==> src/rtl/bin_to_display_fmt.sv <==
// Sequential binary-to-BCD formatter (double-dabble, one bit per clock)
// feeding the 7-segment decoder; shows "Erro" on overflow or error flag.
module bin_to_display_fmt #(
    parameter int DIGITS   = 8,
    parameter int WIDTH    = 27,
    parameter bit LZ_BLANK = 1'b0
) (
    input  logic                   clock,
    input  logic                   reset,
    input  logic                   start,
    input  logic [WIDTH-1:0]       value,
    input  logic                   error_in,
    output logic                   busy,
    output logic                   done,
    output logic [DIGITS-1:0][3:0] displays
);

    localparam int BW = 4 * DIGITS;
    localparam int CW = $clog2(WIDTH + 1);
    localparam logic [63:0] MAX_VAL = 64'(10) ** DIGITS - 64'd1;

    localparam logic [3:0] C_E     = 4'b1111;
    localparam logic [3:0] C_R     = 4'b1110;
    localparam logic [3:0] C_O     = 4'b1101;
    localparam logic [3:0] C_BLANK = 4'b1010;

    typedef enum logic {
        IDLE,
        CONVERT
    } state_t;

    state_t state, state_next;

    logic [WIDTH-1:0]       shift_q;
    logic [BW-1:0]          bcd_q;
    logic [CW-1:0]          cnt_q;

    logic [BW-1:0]          adj;
    logic [BW+WIDTH-1:0]    work_next;
    logic [BW-1:0]          bcd_next;
    logic [WIDTH-1:0]       shift_next;
    logic [DIGITS-1:0][3:0] fmt;
    logic [DIGITS-1:0][3:0] err_pat;
    logic                   err_path;
    logic                   last;
    logic                   seen;

    assign err_path = error_in || (64'(value) > MAX_VAL);
    assign last     = (cnt_q == CW'(1));
    assign busy     = (state == CONVERT);

    always_comb begin
        adj = '0;
        for (int d = 0; d < DIGITS; d++) begin
            adj[4*d +: 4] = (bcd_q[4*d +: 4] >= 4'd5) ?
                            bcd_q[4*d +: 4] + 4'd3 : bcd_q[4*d +: 4];
        end
        work_next  = {adj, shift_q} << 1;
        bcd_next   = work_next[BW+WIDTH-1:WIDTH];
        shift_next = work_next[WIDTH-1:0];
    end

    // Digits above the most significant nonzero one blank; digit 0 never does.
    always_comb begin
        fmt  = '0;
        seen = 1'b0;
        for (int i = DIGITS - 1; i >= 0; i--) begin
            if (bcd_next[4*i +: 4] != 4'd0) seen = 1'b1;
            if (LZ_BLANK && !seen && i != 0) fmt[i] = C_BLANK;
            else                             fmt[i] = bcd_next[4*i +: 4];
        end
    end

    always_comb begin
        err_pat = '0;
        for (int i = 0; i < DIGITS; i++) err_pat[i] = C_BLANK;
        err_pat[3] = C_E;
        err_pat[2] = C_R;
        err_pat[1] = C_R;
        err_pat[0] = C_O;
    end

    always_comb begin
        state_next = state;
        unique case (state)
            IDLE:    if (start && !err_path) state_next = CONVERT;
            CONVERT: if (last) state_next = IDLE;
            default: state_next = IDLE;
        endcase
    end

    always_ff @(posedge clock or posedge reset) begin
        if (reset) state <= IDLE;
        else       state <= state_next;
    end

    always_ff @(posedge clock or posedge reset) begin
        if (reset) begin
            shift_q  <= '0;
            bcd_q    <= '0;
            cnt_q    <= '0;
            done     <= 1'b0;
            displays <= '0;
        end else begin
            done <= 1'b0;
            if (state == IDLE) begin
                if (start && err_path) begin
                    displays <= err_pat;
                    done     <= 1'b1;
                end else if (start) begin
                    shift_q <= value;
                    bcd_q   <= '0;
                    cnt_q   <= CW'(WIDTH);
                end
            end else begin
                shift_q <= shift_next;
                bcd_q   <= bcd_next;
                cnt_q   <= cnt_q - CW'(1);
                if (last) begin
                    displays <= fmt;
                    done     <= 1'b1;
                end
            end
        end
    end

endmodule

==> config.mk <==
export PLATFORM = ihp-sg13g2
export DESIGN_NAME = bin_to_display_fmt
export DESIGN_NICKNAME = d
export VERILOG_FILES = /design/src/rtl/bin_to_display_fmt.sv
export SDC_FILE = /design/constraint.sdc
export NUM_CORES = 1
export LEC_CHECK = 0
export BUFFER_PORTS_ARGS = -buffer_cell sg13g2_buf_2
export CELL_PAD_IN_SITES_DETAIL_PLACEMENT = 1
export CELL_PAD_IN_SITES_GLOBAL_PLACEMENT = 1
export CORE_MARGIN = 25
export CORE_UTILIZATION = 50
export CTS_CLUSTER_SIZE = 8
export DETAILED_ROUTE_END_ITERATION = 6
export PLACE_DENSITY = 0.87
export SLEW_MARGIN = 20
export SYNTH_ARGS = -nofsm -noshare
export SYNTH_HDL_FRONTEND = slang
export SYNTH_SLANG_ARGS = --single-unit
==> constraint.sdc <==
create_clock -name clock -period 3.4 [get_ports clock]
set_input_delay 0.34 -clock clock [delete_from_list [all_inputs] [get_ports clock]]
set_output_delay 0.34 -clock clock [all_outputs]
set_load 0.03 [all_outputs]
==> results of run 1 <==
## metal layers
metal	GRT usage, %	up-vias	wire [microns]
Metal1	-	1943	-
Metal3	11.0	60	7520
Metal4	0.215	2	283
Metal2	19.4	1788	9940
Metal5	0	-	1
## how the worst max path moves through the flow
| stage | startpoint | depth (start not counted) | endpoint | slack, ns |
|---|---|---|---|---|
| 5_1_grt | value[13] | 9 | shift_q[9] | 1.53 |
| 3_5_place_dp | value[13] | 9 | shift_q[9] | 1.30 |
| 2_1_floorplan | reset | 1 | bcd_q[0] | 1.16 |
| 3_3_place_gp | value[13] | 9 | shift_q[17] | 1.35 |
| 4_1_cts | value[13] | 9 | shift_q[9] | 1.65 |
| 6_report | value[13] | 9 | shift_q[9] | 1.61 |
## logic make-up after synthesis
| group | share of synthesized area (%) |
|---|---|
| multiplexers | 8.98 |
| flip-flops | 55.2 |
| buffers and inverters | 7.45 |
| AND/OR/NAND/NOR | 12.0 |
| AO/OA/AOI/OAI | 14.8 |
| XOR/XNOR | 1.50 |
## worst reg2reg max path, stage delays in order, from the launching register on
cell and delay [ns]:
dfrbpq_1 0.22, nor3_1 0.16, and4_1 0.30, nor2_1 0.07
and2_1 0.19, buf_1 0.19, buf_1 0.17, a22oi_1 0.12
## state kept, by name, indices dropped and copies added (netlist names)
| name | count |
|---|---|
| done | 1 |
| displays | 32 |
| shift_q | 27 |
| busy | 1 |
| cnt_q | 5 |
| bcd_q | 32 |
## cell usage in the layout, fill, tap and decap left out, drive strengths merged
cell type,count
buf,122
dfrbpq,98
inv,74
nor2,53
mux2,43
a21oi,35
o21ai,34
a22oi,29
nand2,18
nor3,17
a221oi,13
a21o,12
nor2b,9
xnor2,9
and2,7
nand3,5
or2,4
and4,3
nand2b,3
and3,3
nand4,2
or3,1
## through the flow
stage	hold slack [ns]	cell area, sq um	utilization [%]	std cells
after detailed placement	0.288	9250	54.9	563
final	0.183	9720	57.7	594
after CTS	0.174	9720	57.7	594
after global routing	0.153	9720	57.7	594
after floorplan	0.277	8690	-	491
after global placement	0.275	9250	54.9	563
## cell type report
class                      count  area [sq um]
clock buffer                  17           392
clock inverter                14          76.2
fill                        1119          7120
inverter                      60           328
multi-input combinational    300          3240
sequential                    98          4800
timing repair buffer         105           878
## report_power, final
part	switching, uW	internal [uW]
registers	271	2250
logic	813	645
clock network	295	368
total	1380	3270
==> results.ini, run 1 <==
[run_status]
outcome=complete, but fails checks
failed_checks=max-fanout violations

[global_route]
grt_max_degree=17
grt_pass1_wl_mm=28.3
gr-total-overflow=0
antenna_found_initial=0
grt_pass1_vias=4053
grtUsageTotal_pct=7.42

[worst_setup_path]
crit_path_frequent_cell=buf_1
reg2reg_depth=7
crit_fanout=8
path_cells=buf_2 -> nand4_1 -> a221oi_1 -> or3_1 -> nand2_2 -> buf_1 -> buf_1 -> buf_1 -> mux2_1
crit_family=buffers and inverters
worstPathRequired_ns=3.62
reg2reg_from=cnt_q[1]
r2r_end=displays[15]
path_class=in -> reg
worst-path-buf-inv=4
crit_arrival_ns=2.01
timing.reg2reg.setup_slack_ns=1.84
critPathMaxStageDelay_ns=0.32
endpoint_kind=flip-flop
slowest_stage=a221oi_1
setup.worst_path.start_class=input port

[detailed_routing]
ant_nets=0
vias_per_cell=6.39
first_iter_violations=220
routed_wl_mm=17.8
drt_first_pass_iters=4
avgRoutedWirePerCell_microns=29.9
drc_errors=0
vias=3793

[logic_synthesis]
synth_area_sq_mm=0.00869
synthDistinctLibCells=28
synthCells=491
yosysTopAreaCell=dfrbpq_1
synth.area.top_cells=dfrbpq_1, mux2_1, nor2_1
synth.avg_cell_area_sq_um=17.7
synth_commonest_cells=dfrbpq_1, inv_1, nor2_1
synth.most_common_cell=dfrbpq_1
yosys_warnings=1
synthFlopType=dfrbpq_1
synth_fp_nets=522
ys_seq_area_share_pct=55.2
synth.ff_latch_count=98
yosys.area.top_type_share_pct=55.2

[timing]
fin_crit_sh_pct=52.6
hold_viol=0
relSlewSlack_pct=79.0
worst_pin_slew_ns=0.527
finalSetupViolCount=0
max_freq_mhz=560
maxSlewViolCount=0
drv_fanout=1
setup_ws_ns=1.61
rsz0062_at_grt=false
clock_skew_ns=0.00483
min_period_ns=1.79
fin_setup_tns_ns=0

[cts]
cts.path.max_buffers=2
cts-root-buf=buf_4
cts_setup_buffers=0
path_clk_slew_ns=0.04
cts_resized=0
cts_tree=done
cts_hold_buf=0
cts.sinks=98
h-tree-depth=4
numCtsBuffers=17
clk_latency_ns=0.34

[hold_path]
min_path_cells=3
hold_end=shift_q[3]
min_path_type=in -> reg
hp-start=value[3]

[finish]
area_growth_pct=11.8
diodes=0
fin_nets=613
drive_gt1_share_pct=14.1

[floorplanning]
die_w_microns=182
ios=65
die-area_sq_mm=0.0331
num_rows=34
start_util_pct=51.6
core_sq_mm=0.0168
well_tap_count=0
dieHeight_microns=182

[pwr]
power_density_mw_per_mm2=478
irDropWorstVdd_v=0.00421
p_leak_uw=0.432
finalPower_uw=4650

[place]
pre_cts_slack_ns=1.30
hpwl_mm=13.6
gp_congestion=0.496
io_buffers=64

[job]
maxCapViolations=0

(Power assumes the default switching activity.)
==> run 2, diff against run 1 <==
--- a/config.mk
+++ b/config.mk
@@ -5,14 +5,15 @@
 export SDC_FILE = /design/constraint.sdc
 export NUM_CORES = 1
 export LEC_CHECK = 0
+export ABC_AREA = 1
 export BUFFER_PORTS_ARGS = -buffer_cell sg13g2_buf_2
 export CELL_PAD_IN_SITES_DETAIL_PLACEMENT = 1
 export CELL_PAD_IN_SITES_GLOBAL_PLACEMENT = 1
 export CORE_MARGIN = 25
-export CORE_UTILIZATION = 50
+export CORE_UTILIZATION = 42
 export CTS_CLUSTER_SIZE = 8
 export DETAILED_ROUTE_END_ITERATION = 6
-export PLACE_DENSITY = 0.87
+export PLACE_DENSITY = 0.78
 export SLEW_MARGIN = 20
 export SYNTH_ARGS = -nofsm -noshare
 export SYNTH_HDL_FRONTEND = slang
==> constraint.sdc (replaced) <==
create_clock -name clock -period 1.63 [get_ports clock]
set_input_delay 0.163 -clock clock [delete_from_list [all_inputs] [get_ports clock]]
set_output_delay 0.163 -clock clock [all_outputs]
set_load 0.03 [all_outputs]
==> run 2 against run 1 <==
Compared with the run above:
- the run still ends with max-fanout violations unresolved
- clock power grew to 3.4 times the previous value
- critical endpoint is now shift_q[24]
- sequential cell count stayed put
- non-clock buffer count is 33 higher
- synthesized cell count is 27% higher
- synthesized area is 8.2% higher
- global-route usage is 0.71 points lower
- via count is 14% higher
- sequential share of layout area is 5.6 points lower
- power is 150% higher
- largest power group unchanged
- core utilization is 7.8 points lower
- die area is 21% higher
- critical path type is now reg -> reg
- worst hold slack worse by 0.14 ns
==> results.ini, run 2 <==
[timing]
rsz0062_at_grt=false
hold_viol=0  ; unchanged
min_period_ns=1.30
fin_setup_tns_ns=0  ; unchanged
relSlewSlack_pct=87.7  ; +8.7 points
fin_crit_sh_pct=79.8
maxSlewViolCount=0  ; unchanged
drv_fanout=1  ; unchanged
finalSetupViolCount=0  ; unchanged
worst_pin_slew_ns=0.309  ; -0.218 ns
clock_skew_ns=0.0102  ; +0.00537 ns
max_freq_mhz=769

[cts]
cts.path.max_buffers=2  ; unchanged
cts_setup_buffers=0  ; unchanged
clk_latency_ns=0.31  ; -0.03 ns
cts.sinks=98  ; unchanged
cts_hold_buf=0  ; unchanged
cts-root-buf=buf_8
path_clk_slew_ns=0.03  ; about the same
cts_resized=0  ; unchanged
h-tree-depth=4  ; unchanged
numCtsBuffers=17  ; unchanged
cts_tree=done

[floorplanning]
well_tap_count=0  ; unchanged
die_w_microns=200  ; +9.8%
num_rows=39  ; +15%
core_sq_mm=0.0219  ; +30%
dieHeight_microns=200  ; +9.8%
die-area_sq_mm=0.0398  ; +21%
start_util_pct=42.9  ; -8.7 points
ios=65  ; unchanged

[worst_setup_path]
crit_family=buffers and inverters
path_class=reg -> reg
endpoint_kind=flip-flop
worst-path-buf-inv=5  ; +1
critPathMaxStageDelay_ns=0.24  ; -0.08 ns
crit_arrival_ns=1.48  ; -0.53 ns
setup.worst_path.start_class=flip-flop
crit_fanout=7  ; -1
slowest_stage=dfrbpq_1
path_cells=buf_2 -> inv_2 -> buf_2 -> buf_1 -> buf_1 -> nand2b_1 -> o21ai_1 -> nand2b_1 -> nand2_1
startpoint=busy
reg2reg_from=busy
timing.reg2reg.setup_slack_ns=0.33  ; -1.51 ns
worstPathRequired_ns=1.81  ; -1.81 ns

[logic_synthesis]
synthDistinctLibCells=26  ; -7.1%
synthFlopType=dfrbpq_1
ys_seq_area_share_pct=51.1  ; -4.2 points
synth.ff_latch_count=98  ; unchanged
synth_commonest_cells=dfrbpq_1, nand3_1, nand2_1
yosys.area.top_type_share_pct=51.1  ; -4.2 points
yosysTopAreaCell=dfrbpq_1
synth.avg_cell_area_sq_um=15.1  ; -15%
synthCells=622  ; +27%
synth.area.top_cells=dfrbpq_1, nand3_1, nand2_2
synth_fp_nets=653  ; +25%
yosys_warnings=1  ; unchanged
synth.most_common_cell=dfrbpq_1
synth_area_sq_mm=0.00940  ; +8.2%

[finish]
mostFrequentLayoutCells=dfrbpq_1, nand3_1, nand2_1
nFillCells=1556  ; +39%
reg.largest.list=bcd_q (32), displays (32), shift_q (27)
final_common_cell=dfrbpq_1
fin_util_pct=49.9  ; -7.8 points
stdcell_area_sq_mm=0.0110  ; +13%
area_growth_pct=16.5
fin_nets=772  ; +26%
drive_gt1_share_pct=21.5  ; +7.4 points
diodes=0  ; unchanged

[run_status]
outcome=complete, but fails checks
failed_checks=max-fanout violations

[place]
post_dp_cell_area_sq_mm=0.0101  ; +9.5%
io_buffers=64  ; unchanged
hpwl_mm=15.2  ; +12%
gp_congestion=0.516  ; +3.9%

[detailed_routing]
vias=4320  ; +14%
ant_nets=0  ; unchanged
vias_per_cell=5.74  ; -10%
drt_first_pass_iters=4  ; unchanged
routed_wl_mm=19.3  ; +8.9%
first_iter_violations=175  ; -20%
avgRoutedWirePerCell_microns=25.7  ; -14%
drc_errors=0  ; unchanged

[hold_path]
min_path_type=in -> reg
hp-start=value[0]

[job]
maxCapViolations=0  ; unchanged

[pwr]
finalPower_uw=11600  ; +150%
irDropWorstVdd_v=0.0109  ; +160%
power_density_mw_per_mm2=1060  ; +120%
p_leak_uw=0.676  ; +56%

[global_route]
antenna_found_initial=0  ; unchanged
grtUsageTotal_pct=6.71  ; -0.71 points
grt_max_degree=17  ; unchanged
grt_pass1_wl_mm=30.5  ; +7.7%
grt_pass1_vias=4732  ; +17%
gr-total-overflow=0  ; unchanged

==> run 2: changes by cell type in the layout (fill, tap and decap cells not counted), sizes merged, moves of 15 or more <==
cell,delta
nand2,+135
nand3,+86
mux2,-43
nand2b,+38
buf,+33
a22oi,-24
a21oi,-19
inv,-15
==> run 2: worst min-delay path: stages <==
cell and delay (ns):
buf_2 0.06, nand2_1 0.04, nand2_1 0.05
==> run 2: worst paths after layout <==
kind / depth (start not counted) / end
setup reg to reg: 9 / shift_q[24]
min in group asynchronous: 2 / bcd_q[22]
setup / recovery: 9 / shift_q[24]
max in group asynchronous: 4 / bcd_q[4]
hold reg to reg: 2 / shift_q[22]
hold / removal: 3 / shift_q[0]
==> run 2: where the power goes <==
part / switching [uW] / internal (uW)
Clock: 752 / 1500
Sequential: 482 / 4940
Combinational: 2430 / 1510
Total: 3670 / 7950
==> run 2: kinds of logic after synthesis <==
| family | count (synthesis) | synth area share (%) |
|---|---|---|
| flops | 98 | 51.1 |
| buf+inv | 83 | 7.22 |
| xor+xnor | 5 | 0.772 |
| simple gates | 376 | 35.1 |
| compound gates | 60 | 5.88 |
==> run 2: area by class of cell <==
cell class                 count  area, sq um  share of cell area (%)
clock buffer                  17          749                    6.84
sequential                    98         4800                    43.8
timing repair buffer         138         1150                    10.5
clock inverter                14         76.2                   0.696
multi-input combinational    441         3920                    35.8
inverter                      45          250                    2.29
==> run 2: metal layers <==
metal / vias to the layer above / track usage (%) / wire length [microns]
Metal4: 0 / 0 / 246
Metal2: 1940 / 17.3 / 10800
Metal1: 2331 / - / -
Metal5: - / 0 / 0
Metal3: 49 / 10.3 / 8300
==> run 2: per-stage QoR <==
| step | std cells | setup slack, ns | hold WS (ns) |
|---|---|---|---|
| finish | 753 | 0.330 | 0.0444 |
| global route | 753 | 0.218 | 0.0231 |
| CTS | 753 | 0.317 | 0.0267 |
| floorplan | 622 | 0.403 | 0.266 |
| global placement | 722 | 0.250 | 0.286 |
| detailed placement | 722 | 0.175 | 0.293 |
==> run 3, diff against run 2 <==
==> constraint.sdc (replaced) <==
create_clock -name clock -period 1.1 [get_ports clock]
set_input_delay 0.11 -clock clock [delete_from_list [all_inputs] [get_ports clock]]
set_output_delay 0.11 -clock clock [all_outputs]
set_load 0.03 [all_outputs]
==> run 3 against run 2 <==
Compared with the run above:
- global-route usage up 0.37 points
- highest routed layer unchanged
- the run still ends with max-fanout violations unresolved
- final cell count up 5.0%
- non-clock buffer count up 38
- register-to-register slack worse by 0.26 ns
- worst hold slack better by 0.057 ns
- die area unchanged
- largest power group unchanged
- critical path depth down 1
- routed wire length up 5.5%
- combinational power up 59%
- via count up 5.0%
- clock power up 48%
- critical endpoint is now displays[16]
==> results.ini, run 3 (synthesis results as in run 2) <==
[run_status]
outcome=complete, but fails checks
failed_checks=max-fanout violations

[timing]
finalSetupViolCount=0  ; unchanged
relSlewSlack_pct=91.8  ; +4.1 points
whs_ns=0.102  ; +0.0573 ns
max_freq_mhz=975  ; +27%
min_period_ns=1.03  ; -0.275 ns
worst_pin_slew_ns=0.206  ; -0.103 ns
clock_skew_ns=0.0155  ; +0.00528 ns
setup_ws_ns=0.0745  ; -0.255 ns
fin_crit_sh_pct=93.2  ; +13 points
hold_viol=0  ; unchanged
drv_fanout=1  ; unchanged
fin_setup_tns_ns=0  ; unchanged
maxSlewViolCount=0  ; unchanged
rsz0062_at_grt=false

[worst_setup_path]
reg2reg_depth=8  ; -1
crit_fanout=5  ; -2
worst-path-buf-inv=3  ; -2
reg2reg_from=busy
crit_path_frequent_cell=nand2_2
setup.worst_path.start_class=flip-flop
timing.reg2reg.setup_slack_ns=0.07  ; -0.26 ns
endpoint_kind=flip-flop
r2r_end=displays[16]
crit_family=simple AND/OR/NAND/NOR gates
critPathMaxStageDelay_ns=0.22  ; -0.02 ns
path_cells=nand2_1 -> inv_2 -> nand3_1 -> buf_1 -> nand2_2 -> buf_4 -> nand2_2 -> nand2_2
slowest_stage=dfrbpq_2
crit_arrival_ns=1.22  ; -0.26 ns
path_class=reg -> reg
worstPathRequired_ns=1.29  ; -0.52 ns

[place]
post_dp_cell_area_sq_mm=0.0105  ; +4.0%
pre_cts_slack_ns=-0.129  ; -0.303 ns
hpwl_mm=16.0  ; +5.1%
gp_congestion=0.516  ; about the same
io_buffers=64  ; unchanged

[hold_path]
min_path_type=in -> reg
hp-start=value[25]
min_path_cells=5  ; +2
hold_end=shift_q[25]

[cts]
cts_tree=done
path_clk_slew_ns=0.03  ; about the same
h-tree-depth=4  ; unchanged
numCtsBuffers=17  ; unchanged
cts.sinks=98  ; unchanged
clk_latency_ns=0.31  ; about the same
cts-root-buf=buf_8
cts.path.max_buffers=2  ; unchanged

[finish]
area_growth_pct=22.4
multiInputGateArea_sq_mm=0.00396  ; +0.93%
fin_nets=810  ; +4.9%
diodes=0  ; unchanged
ff_latch_area_sq_mm=0.00481  ; +0.11%
final_common_cell=dfrbpq_1
stdcell_area_sq_mm=0.0115  ; +5.1%
mostFrequentLayoutCells=dfrbpq_1, buf_2, nand3_1
reg.largest.list=bcd_q (32), displays (32), shift_q (27)
nFillCells=1545  ; -0.71%
drive_gt1_share_pct=26.9  ; +5.4 points
fin_util_pct=52.5  ; +2.5 points

[floorplanning]
start_util_pct=42.9  ; unchanged
num_rows=39  ; unchanged
well_tap_count=0  ; unchanged
core_sq_mm=0.0219  ; unchanged
die-area_sq_mm=0.0398  ; unchanged
dieHeight_microns=200  ; unchanged
die_w_microns=200  ; unchanged
ios=65  ; unchanged

[detailed_routing]
vias_per_cell=5.73  ; about the same
drc_errors=0  ; unchanged
ant_nets=0  ; unchanged
first_iter_violations=255  ; +46%
routed_wl_mm=20.4  ; +5.5%
vias=4534  ; +5.0%
drt_first_pass_iters=4  ; unchanged
avgRoutedWirePerCell_microns=25.8  ; +0.39%

[pwr]
p_leak_uw=0.646  ; -4.4%
irDropWorstVdd_v=0.0188  ; +72%
power_density_mw_per_mm2=1530  ; +45%

[global_route]
grt_pass1_wl_mm=32.5  ; +6.6%
grt_pass1_vias=4953  ; +4.7%
use_metal4_pct=0.0449  ; +0.045 points
grt.busiest_layer=Metal2
grt_max_degree=17  ; unchanged
grt_util_metal3_pct=11.0  ; +0.69 points
grtUsagemetal2_pct=18.0  ; +0.75 points
gr-total-overflow=0  ; unchanged
antenna_found_initial=0  ; unchanged
grtUsageTotal_pct=7.08  ; +0.37 points

[job]
maxCapViolations=0  ; unchanged

[run 3: cell count changes in the layout (fill, tap and decap cells not counted), moves of 2 or more]
cell	delta
dlygate4sd3_1	+2
dfrbpq_2	+3
dfrbpq_1	-3
buf_2	+24
buf_8	+8
nor2_1	-8
buf_1	-2
nor2_2	+8
buf_4	+6
[run 3: how the worst max path moves through the flow]
stage	start	endpoint	slack, ns	depth (start not counted)
2_1_floorplan	busy	displays[16]	0.04	9
3_3_place_gp	value[10]	shift_q[22]	-0.09	13
3_5_place_dp	value[10]	displays[29]	-0.13	14
4_1_cts	busy	displays[1]	0.009	7
5_1_grt	cnt_q[2]	displays[13]	0.002	7
6_report	busy	displays[16]	0.07	8
[run 3: worst min-delay path, delay by kind of cell]
kind | cells | cell delay (ns)
AO/OA/AOI/OAI | 1 | 0.06
AND/OR/NAND/NOR | 2 | 0.10
buffers and inverters | 2 | 0.09
[run 3: power by group]
group	internal (uW)	switching, uW
registers	7330	726
clock network	2220	1120
logic	2510	3750
total	12100	5600
[run 3: repair_timing]
action,CTS,global route
pin swaps,1,1
setup buffers,1,2
hold buffers,1,1
hold endpoints to repair,1,3
setup endpoints to repair,17,43
gates resized for setup,4,21
[run 3: layout make-up]
class / instances / share of cell area [%]
Timing Repair Buffer: 176 / 14.5
Clock buffer: 17 / 6.51
Multi-Input combinational cell: 441 / 34.4
Inverter: 45 / 2.22
Clock inverter: 14 / 0.662
Sequential cell: 98 / 41.8
[run 3: per-stage QoR]
step | std cells | total power [uW]
3_5_place_dp | 755 | 14200
2_1_floorplan | 622 | 12200
6_report | 791 | 17700
4_1_cts | 788 | 17600
5_1_grt | 791 | 18800
3_3_place_gp | 755 | 13800
[run 3: routing by layer]
metal | wire, microns | up-vias
Metal5 | 0 | -
Metal4 | 197 | 0
Metal3 | 8860 | 31
Metal2 | 11300 | 2091
Metal1 | - | 2412
